## config.mk

```make
export PLATFORM = ihp-sg13g2
export DESIGN_NAME = control_fsm
export DESIGN_NICKNAME = d
export VERILOG_FILES = /design/src/rtl/proc_ctrl_pkg.sv /design/src/rtl/ctrl_opclass.sv /design/src/rtl/control_fsm.sv
export SDC_FILE = /design/constraint.sdc
export NUM_CORES = 1
export LEC_CHECK = 0
export CAP_MARGIN = 10
export CORE_AREA = 18 18 81 84
export CTS_BUF_LIST = sg13g2_buf_4
export DETAILED_ROUTE_END_ITERATION = 16
export DIE_AREA = 0 0 99 102
export DONT_BUFFER_PORTS = 1
export GPL_TIMING_DRIVEN = 0
export MAX_ROUTING_LAYER = Metal4
export REMOVE_ABC_BUFFERS = 1
export SLEW_MARGIN = 20
export SYNTH_ARGS = -nofsm -noshare
export SYNTH_HDL_FRONTEND = slang
export SYNTH_SLANG_ARGS = --single-unit
```

## constraint.sdc

```tcl
create_clock -name clk -period 1.3 [get_ports clk]
set_clock_uncertainty 0.2 [all_clocks]
set_input_delay 0.065 -clock clk [delete_from_list [all_inputs] [get_ports clk]]
set_output_delay 0.065 -clock clk [all_outputs]
set_load 0.1 [all_outputs]
```

## src/rtl/proc_ctrl_pkg.sv

```systemverilog
// Shared constants and types for the multi-cycle control unit:
// opcodes, function codes, datapath select codes and FSM states.
package proc_ctrl_pkg;

    localparam logic [3:0] OP_FUNC  = 4'b0000;
    localparam logic [3:0] OP_LW    = 4'b0001;
    localparam logic [3:0] OP_SW    = 4'b0010;
    localparam logic [3:0] OP_JMP   = 4'b0011;
    localparam logic [3:0] OP_BE    = 4'b0100;
    localparam logic [3:0] OP_BNE   = 4'b0101;
    localparam logic [3:0] OP_ORI   = 4'b0110;
    localparam logic [3:0] OP_NANDI = 4'b0111;
    localparam logic [3:0] OP_ADD   = 4'b1000;
    localparam logic [3:0] OP_ADDI  = 4'b1001;
    localparam logic [3:0] OP_ADDIZ = 4'b1010;
    localparam logic [3:0] OP_NAND  = 4'b1011;
    localparam logic [3:0] OP_SUB   = 4'b1100;
    localparam logic [3:0] OP_SUBI  = 4'b1101;
    localparam logic [3:0] OP_SUBIZ = 4'b1110;
    localparam logic [3:0] OP_OR    = 4'b1111;

    localparam logic [3:0] FUNC_SHL = 4'b0001;
    localparam logic [3:0] FUNC_SHR = 4'b0010;
    localparam logic [3:0] FUNC_SAR = 4'b0011;

    localparam logic [2:0] ALU_ADD  = 3'b000;
    localparam logic [2:0] ALU_SUB  = 3'b001;
    localparam logic [2:0] ALU_SHL  = 3'b010;
    localparam logic [2:0] ALU_SHR  = 3'b011;
    localparam logic [2:0] ALU_SAR  = 3'b100;
    localparam logic [2:0] ALU_NAND = 3'b101;
    localparam logic [2:0] ALU_OR   = 3'b110;

    localparam logic [1:0] SRCB_REG = 2'b00;
    localparam logic [1:0] SRCB_ONE = 2'b01;
    localparam logic [1:0] SRCB_IMM = 2'b10;
    localparam logic [1:0] SRCB_OFS = 2'b11;

    localparam logic [1:0] PCS_ALU    = 2'b00;
    localparam logic [1:0] PCS_ALUOUT = 2'b01;
    localparam logic [1:0] PCS_JUMP   = 2'b10;

    typedef enum logic [3:0] {
        FETCH  = 4'd0,
        DECODE = 4'd1,
        MEMADR = 4'd2,
        MEMRD  = 4'd3,
        MEMWB  = 4'd4,
        MEMWR  = 4'd5,
        EXEC_R = 4'd6,
        EXEC_I = 4'd7,
        ALUWB  = 4'd8,
        BRANCH = 4'd9,
        JUMP   = 4'd10
    } state_t;

    typedef enum logic [2:0] {
        CLS_R   = 3'd0,
        CLS_I   = 3'd1,
        CLS_MEM = 3'd2,
        CLS_BR  = 3'd3,
        CLS_JMP = 3'd4,
        CLS_ILL = 3'd5
    } opclass_t;

endpackage

```

## src/rtl/ctrl_opclass.sv

```systemverilog
// Combinational instruction classifier: class, ALU operation and
// immediate extension mode from the IR opcode/function fields.
module ctrl_opclass
    import proc_ctrl_pkg::*;
(
    input  logic [3:0] opcode,
    input  logic [3:0] funcfield,
    output opclass_t   op_class,
    output logic [2:0] alu_op,
    output logic       ext_sel
);

    logic is_shift;
    logic is_r;
    logic is_i;
    logic is_mem;
    logic is_br;
    logic is_jmp;

    assign is_shift = (opcode == OP_FUNC) &&
                      (funcfield inside {FUNC_SHL, FUNC_SHR, FUNC_SAR});
    assign is_r   = is_shift ||
                    (opcode inside {OP_ADD, OP_NAND, OP_SUB, OP_OR});
    assign is_i   = opcode inside {OP_ADDI, OP_ADDIZ, OP_SUBI,
                                   OP_SUBIZ, OP_ORI, OP_NANDI};
    assign is_mem = opcode inside {OP_LW, OP_SW};
    assign is_br  = opcode inside {OP_BE, OP_BNE};
    assign is_jmp = (opcode == OP_JMP);

    always_comb begin
        op_class = CLS_ILL;
        unique case (1'b1)
            is_r:    op_class = CLS_R;
            is_i:    op_class = CLS_I;
            is_mem:  op_class = CLS_MEM;
            is_br:   op_class = CLS_BR;
            is_jmp:  op_class = CLS_JMP;
            default: op_class = CLS_ILL;
        endcase
    end

    always_comb begin
        alu_op = ALU_ADD;
        case (opcode)
            OP_SUB, OP_SUBI, OP_SUBIZ: alu_op = ALU_SUB;
            OP_NAND, OP_NANDI:         alu_op = ALU_NAND;
            OP_OR, OP_ORI:             alu_op = ALU_OR;
            OP_FUNC: begin
                case (funcfield)
                    FUNC_SHL: alu_op = ALU_SHL;
                    FUNC_SHR: alu_op = ALU_SHR;
                    FUNC_SAR: alu_op = ALU_SAR;
                    default:  alu_op = ALU_ADD;
                endcase
            end
            default: alu_op = ALU_ADD;
        endcase
    end

    // Address offsets and the signed immediates are sign-extended
    assign ext_sel = opcode inside {OP_ADDI, OP_SUBI, OP_LW, OP_SW};

endmodule

```

## src/rtl/control_fsm.sv

```systemverilog
// Multi-cycle main control FSM: sequences datapath controls per
// instruction class and stalls on the memory-ready handshake.
module control_fsm
    import proc_ctrl_pkg::*;
(
    input  logic       clk,
    input  logic       rst,
    input  logic [3:0] OPCODE,
    input  logic [3:0] FUNCFIELD,
    input  logic       I_MemReady,
    output logic       C_IRWrite,
    output logic       C_PCWrite,
    output logic       C_PCWriteCond,
    output logic       C_PCWriteCondNE,
    output logic       C_MemRead,
    output logic       C_MemWrite,
    output logic       C_IorD,
    output logic       C_RegWrite,
    output logic       C_MemtoReg,
    output logic       C_ALUSrcA,
    output logic       C_ExtSel,
    output logic [1:0] C_ALUSrcB,
    output logic [2:0] C_ALUOp,
    output logic [1:0] C_PCSource,
    output logic       C_Illegal
);

    state_t     state;
    state_t     nxt;
    opclass_t   cls;
    logic [2:0] cls_alu_op;
    logic       cls_ext;

    ctrl_opclass u_opclass (
        .opcode    (OPCODE),
        .funcfield (FUNCFIELD),
        .op_class  (cls),
        .alu_op    (cls_alu_op),
        .ext_sel   (cls_ext)
    );

    always_ff @(posedge clk or negedge rst) begin
        if (!rst) state <= FETCH;
        else      state <= nxt;
    end

    always_comb begin
        nxt             = state;
        C_IRWrite       = 1'b0;
        C_PCWrite       = 1'b0;
        C_PCWriteCond   = 1'b0;
        C_PCWriteCondNE = 1'b0;
        C_MemRead       = 1'b0;
        C_MemWrite      = 1'b0;
        C_IorD          = 1'b0;
        C_RegWrite      = 1'b0;
        C_MemtoReg      = 1'b0;
        C_ALUSrcA       = 1'b0;
        C_ExtSel        = 1'b0;
        C_ALUSrcB       = SRCB_REG;
        C_ALUOp         = ALU_ADD;
        C_PCSource      = PCS_ALU;
        C_Illegal       = 1'b0;
        case (state)
            FETCH: begin
                C_MemRead = 1'b1;
                C_ALUSrcB = SRCB_ONE;
                C_IRWrite = I_MemReady;
                C_PCWrite = I_MemReady;
                if (I_MemReady) nxt = DECODE;
            end
            DECODE: begin
                C_ALUSrcB = SRCB_OFS;
                unique case (cls)
                    CLS_R:   nxt = EXEC_R;
                    CLS_I:   nxt = EXEC_I;
                    CLS_MEM: nxt = MEMADR;
                    CLS_BR:  nxt = BRANCH;
                    CLS_JMP: nxt = JUMP;
                    default: begin
                        nxt       = FETCH;
                        C_Illegal = 1'b1;
                    end
                endcase
            end
            EXEC_R: begin
                C_ALUSrcA = 1'b1;
                C_ALUOp   = cls_alu_op;
                nxt       = ALUWB;
            end
            EXEC_I: begin
                C_ALUSrcA = 1'b1;
                C_ALUSrcB = SRCB_IMM;
                C_ExtSel  = cls_ext;
                C_ALUOp   = cls_alu_op;
                nxt       = ALUWB;
            end
            ALUWB: begin
                C_RegWrite = 1'b1;
                nxt        = FETCH;
            end
            MEMADR: begin
                C_ALUSrcA = 1'b1;
                C_ALUSrcB = SRCB_IMM;
                C_ExtSel  = 1'b1;
                nxt       = (OPCODE == OP_SW) ? MEMWR : MEMRD;
            end
            MEMRD: begin
                C_MemRead = 1'b1;
                C_IorD    = 1'b1;
                if (I_MemReady) nxt = MEMWB;
            end
            MEMWB: begin
                C_RegWrite = 1'b1;
                C_MemtoReg = 1'b1;
                nxt        = FETCH;
            end
            MEMWR: begin
                C_MemWrite = 1'b1;
                C_IorD     = 1'b1;
                if (I_MemReady) nxt = FETCH;
            end
            BRANCH: begin
                C_ALUSrcA       = 1'b1;
                C_ALUOp         = ALU_SUB;
                C_PCSource      = PCS_ALUOUT;
                C_PCWriteCond   = (OPCODE == OP_BE);
                C_PCWriteCondNE = (OPCODE == OP_BNE);
                nxt             = FETCH;
            end
            JUMP: begin
                C_PCWrite  = 1'b1;
                C_PCSource = PCS_JUMP;
                nxt        = FETCH;
            end
            default: nxt = FETCH;
        endcase
        // Reset holds every control line low, including write strobes
        if (!rst) begin
            C_IRWrite       = 1'b0;
            C_PCWrite       = 1'b0;
            C_PCWriteCond   = 1'b0;
            C_PCWriteCondNE = 1'b0;
            C_MemRead       = 1'b0;
            C_MemWrite      = 1'b0;
            C_IorD          = 1'b0;
            C_RegWrite      = 1'b0;
            C_MemtoReg      = 1'b0;
            C_ALUSrcA       = 1'b0;
            C_ExtSel        = 1'b0;
            C_ALUSrcB       = SRCB_REG;
            C_ALUOp         = ALU_ADD;
            C_PCSource      = PCS_ALU;
            C_Illegal       = 1'b0;
        end
    end

endmodule

```

== Word level (Yosys, flattened, before mapping) ==
Index checks and enable logic that the tools add are counted.
Word-level totals
  register bits: 4
  input port bits: 11
  output and inout port bits: 19
  word-level logic and storage cells: 98
Operators by class
  eq/ne operators: 35
  multiplexer cells: 40
  reductions and logical operators: 22
Operator list (number)
  equality test 4 bit (second input constant): 11
  equality test 4 x 3 -> 1 bit (second input constant): 8
  equality test 4 x 2 -> 1 bit (second input constant): 6
  one-hot mux 4 bit (6 select lines): 1
  two-way mux 1 bit: 23
  one-hot mux 4 bit (5 select lines): 1
  one-hot mux 3 bit (5 select lines): 1
  OR reduction 2 bit: 7
  equality test 4 x 1 -> 1 bit (second input constant): 3
  two-way mux 4 bit: 3
  one-hot mux 3 bit (4 select lines): 1
  one-hot mux 3 bit (3 select lines): 1
  logical NOT 4 bit: 2
  nonzero test 4 bit: 2
  equality test 3 x 2 -> 1 bit (second input constant): 2
  two-way mux 3 bit: 2
  != test 2 bit (second input constant): 3
  one-hot mux 2 bit (3 select lines): 1
  one-hot mux 3 bit (2 select lines): 1
  nonzero test 6 bit: 1
  OR reduction 5 bit: 1
  two-way mux 2 bit: 2
  one-hot mux 1 bit (2 select lines): 2
  one-hot mux 2 bit (2 select lines): 1
  10 further kinds: 11

== Longest topological paths before layout ==
  depth after elaboration: 10
  mapped depth: 5
  depth with buffers taken out: 4

== Cells and area by module ==
Synthesis repeated with hierarchy kept, for this count alone.
Unflattened totals
  cell total of the unflattened synthesis: 117
  area total of the unflattened synthesis: 1389.7 um^2
Modules (own cells, without submodules)
  control_fsm: instances 1, cells each 82, area an instance 1019.6 um^2, seq. area each 196.0 um^2
  ctrl_opclass: instances 1, cells each 35, area an instance 370.1 um^2, seq. area each 0.0 um^2

== Worst setup path after synthesis ==
OpenSTA, ideal clock, no wires.
  kind: reg-to-output
  from: register state[3]
  to: output C_PCWrite
  data arrival time: 1.891 ns
  data required time: 1.035 ns
  path slack: -0.856 ns
  cell stages (with the launch flop): 4
  path buffers: 0
  path through: dfrbpq_1 nand2b_1 nor3_1 or2_1
On the way
  longest elaborated chain between the ends: 3
  elaborated cells between the ends (all ways): 4
  those cells by class: eq/ne (1); mux (2); reduce/logical (1)
RTL lines
  from (decl): RTL line control_fsm.sv:28  | state_t state;
  from (signal assigned): RTL line control_fsm.sv:44  | else state <= nxt;
  equality test 4 bit / logical NOT 4 bit (equally long branches): RTL line control_fsm.sv:64  | case (state)
  one-hot mux 1 bit (2 select lines) *: RTL line control_fsm.sv:64
  two-way mux 1 bit *: RTL line control_fsm.sv:139  | if (!rst) begin
  to (decl): RTL line control_fsm.sv:12  | output logic C_PCWrite,
Mark *: on every way between the ends. The rest lies on a longest branch, timed or not.

== Final worst setup path ==
  from: register state[1]
  to: output C_PCWrite
The elaborated chain is that of the path after synthesis.

==> results.yml <==
status:
  status: "finished with violations"
  failed_checks: "negative hold slack, negative setup slack"
worst_hold_path:
  hp-class: "in -> reg"
  holdCritStartpoint: "FUNCFIELD[3]"
floorplan:
  core_mm2: 0.00401
  die_area_mm2: 0.0101
  die_w_um: 99
  io_pins: 30
  die-height_um: 102
  tap_cells: 0
  initial_utilization_pct: 32.3
  rows: 17
critical_path:
  crit_start: "state[1]"
  r2r-start: "state[1]"
  cp_max_fo: 7
  crit_type: "reg -> out"
  end_kind: "output port"
  slowest_delay_ns: 0.56
  cpMaxStageDelayCell: "nor3_2"
  path_cells: "buf_8, buf_1, buf_8, buf_16, nand2_2, nor3_2, or2_2"
  crit_required_ns: 1.03
  cp.arrival_ns: 1.66
  critPathLaunchType: "register"
  path_common_cell: "buf_8"
routing:
  wl_metal3_mm: 1.64
  drc: 0
  routed_wl_mm: 4.08
  ant_nets: 0
  dr_total_vias: 947
  vias_per_cell: 5.92
  dr.pass1.iters: 4
  avgRoutedWirePerCell_um: 25.5
  drt-initial-drc-count: 50
  metal4_length_um: 181
  drt-metal2-wl_mm: 2.25
final_layout:
  nFillCells: 253
  largest_reg_flops: 4
  final_core_util_pct: 49.1
  nets: 173
  stdcell_area_mm2: 0.00197
  reg_top3: "state (4)"
  regMostFlops: "state"
  insertedDiodeCount: 0
  drive_above_1_share_pct: 36.9
  area_growth_pct: 52.1
sta:
  finalSetupViolCount: 17
  worst_slack_ns: -0.629
  rsz0062_at_grt: "yes"
  drv_slew: 0
  worst_slew_pin_slew_ns: 1.03
  hold_violations: 1
  max_freq_ghz: 0.519
  maxSlewHeadroom_pct: 58.8
  whs_ns: -0.0000577
  min_period_over_period_pct: 148
  drv_fanout: 0
  fin_crit_ns: 1.93
pwr:
  p_leak_nw: 140
  power.switching_mw: 0.848
  comb_power_share_pct: 77.0
  pwr-share-seq_pct: 16.1
  internal_power_mw: 0.874
  clkPwrFrac_pct: 6.9
  vdd_drop_max_mv: 2.49
  powerDensity_mw_per_mm2: 874
  power_mw: 1.72
  power.share.switching_pct: 49.2
global_route:
  grt_overflow_total: 0
  grt_pass1_wl_mm: 6.16
  grt_pass1_vias: 945
  grt_max_degree: 14
  grt_usage_pct: 7.56
  antenna_found_initial: 0
yosys:
  syn-instance-count: 116
  yosysUniqueCellTypes: 29
  ys_warn_count: 1
  avgSynthCellArea_um2: 11.2
  yosysSeqAreaShare_pct: 15.1
  synth_seq_cells: 4
  synthesis.area_mm2: 0.00130
run:
  maxCapViolations: 0
clock_tree:
  htree_levels: 1
  path_clk_slew_ns: 0.03
  root_buffer: "buf_4"
  insertion_delay_ns: 0.15
  cts_tree: "done"
  cts.sinks: 4
  cts_buffers: 3
  cts_buffer_depth: 2
placement:
  place_area_mm2: 0.00121
  gp_congestion: 0.658
  dpl.hpwl_mm: 2.40
  io_buffers: 0
## power groups by stage
stage	clock network (mW)	logic (mW)	registers, mW
5_1_grt	0.132	1.42	0.283
4_1_cts	0.120	1.21	0.273
3_5_place_dp	0	0.781	0.254
3_3_place_gp	0	0.686	0.318
2_1_floorplan	0	0.627	0.294
6_report	0.119	1.33	0.277
## critical path: cells and delay by family (launching register included)
family | cells | cell delay, ns
buffers and inverters | 4 | 0.30
and+or+nand+nor | 3 | 1.00
DFF | 1 | 0.19
## metrics by stage
step	TNS [ns]	worst slack [ns]	hold slack [ns]	std cells
floorplan	-5.22	-0.906	-0.0380	109
CTS	-5.19	-0.610	-0.0613	161
global placement	-7.67	-1.11	-0.0329	109
detailed placement	-7.99	-1.12	-0.0333	115
global route	-6.49	-0.689	0.0209	160
finish	-5.28	-0.629	-0.0000577	160
## metal layers
metal	vias to the layer above	GRT usage [%]	part of all wire (%)
Metal1	480	-	-
Metal2	438	14.6	55
Metal3	29	7.73	40
Metal4	0	0.282	4.4
Metal5	-	-	0
## cells by family (layout without fill, tap and decap cells)
| family | Yosys count | after routing | share of synthesized area, % |
|---|---|---|---|
| AND/OR/NAND/NOR | 67 | 67 | 46.6 |
| AO/OA/AOI/OAI | 25 | 25 | 19.2 |
| buffers and inverters | 15 | 59 | 13.2 |
| XOR/XNOR | 4 | 4 | 4.48 |
| flip-flops | 4 | 4 | 15.1 |
| multiplexers | 1 | 1 | 1.40 |
## worst paths after layout
path	endpoint	slack [ns]	cells past startpoint
setup / recovery	C_PCWrite	-0.63	7
hold / removal	state[2]	-0.00006	4
setup reg to reg	state[1]	0.02	9
hold reg to reg	state[3]	0.07	1
max in group asynchronous	state[2]	0.61	1
min in group asynchronous	state[3]	0.27	1
## area by class of cell
| type | count | area [um^2] | area share, % |
|---|---|---|---|
| clock buffers | 3 | 43.5 | 2.21 |
| inverters | 8 | 67.1 | 3.41 |
| multi-input cells | 97 | 1070 | 54.1 |
| flip-flops and latches | 4 | 203 | 10.3 |
| repair buffers | 48 | 590 | 29.9 |
## what timing repair did
action / in CTS / in global routing
pin swaps: 17 / 24
hold buffers: 4 / 1
resized for setup: 55 / 26
gates cloned: 0 / 0
hold endpoints to repair: 8 / 2
setup buffers: 41 / 17
endpoints found under the setup margin: 19 / 20
## cell usage in the layout (no fill, tap or decap), drive strengths merged
cell type     n
mux2          1
dlygate4sd2   2
a221oi        1
dlygate4sd3   3
nor2         16
xor2          1
a22oi         4
nand4         1
and3          2
a21o          1
and2          5
xnor2         3
nand3b        1
nand2         9
inv           8
dfrbpq        4
nand2b        6
nor3          8
a21oi        13
o21ai         6
or2           5
buf          46
nor4          2
nand3         3
nor2b         9
## cell usage after synthesis
| cell | number | share of area, % |
|---|---|---|
| and2_1 | 5 | 3.5 |
| nor4_1 | 1 | 0.84 |
| nor4_2 | 1 | 1.7 |
| nand3_1 | 3 | 2.1 |
| xor2_1 | 1 | 1.1 |
| a221oi_1 | 1 | 1.1 |
| and3_1 | 2 | 2.0 |
| a21o_1 | 1 | 0.98 |
| buf_2 | 1 | 0.70 |
| nor2b_1 | 9 | 6.3 |
| nor2_1 | 14 | 7.8 |
| nand2_1 | 9 | 5.0 |
| or2_1 | 5 | 3.5 |
| dfrbpq_1 | 4 | 15 |
| nor2_2 | 2 | 1.7 |
| nor3_2 | 1 | 1.3 |
| o21ai_1 | 6 | 4.2 |
| a21oi_1 | 12 | 8.4 |
| a22oi_1 | 4 | 3.4 |
| buf_16 | 1 | 3.5 |
| mux2_1 | 1 | 1.4 |
| nand2b_1 | 6 | 4.2 |
| nand3b_1 | 1 | 0.98 |
| inv_1 | 8 | 3.4 |
| buf_4 | 5 | 5.6 |
| nand4_1 | 1 | 0.84 |
| xnor2_1 | 3 | 3.4 |
| a21oi_2 | 1 | 1.1 |
| nor3_1 | 7 | 4.9 |
No activity file was read; power rests on OpenSTA's default activity.
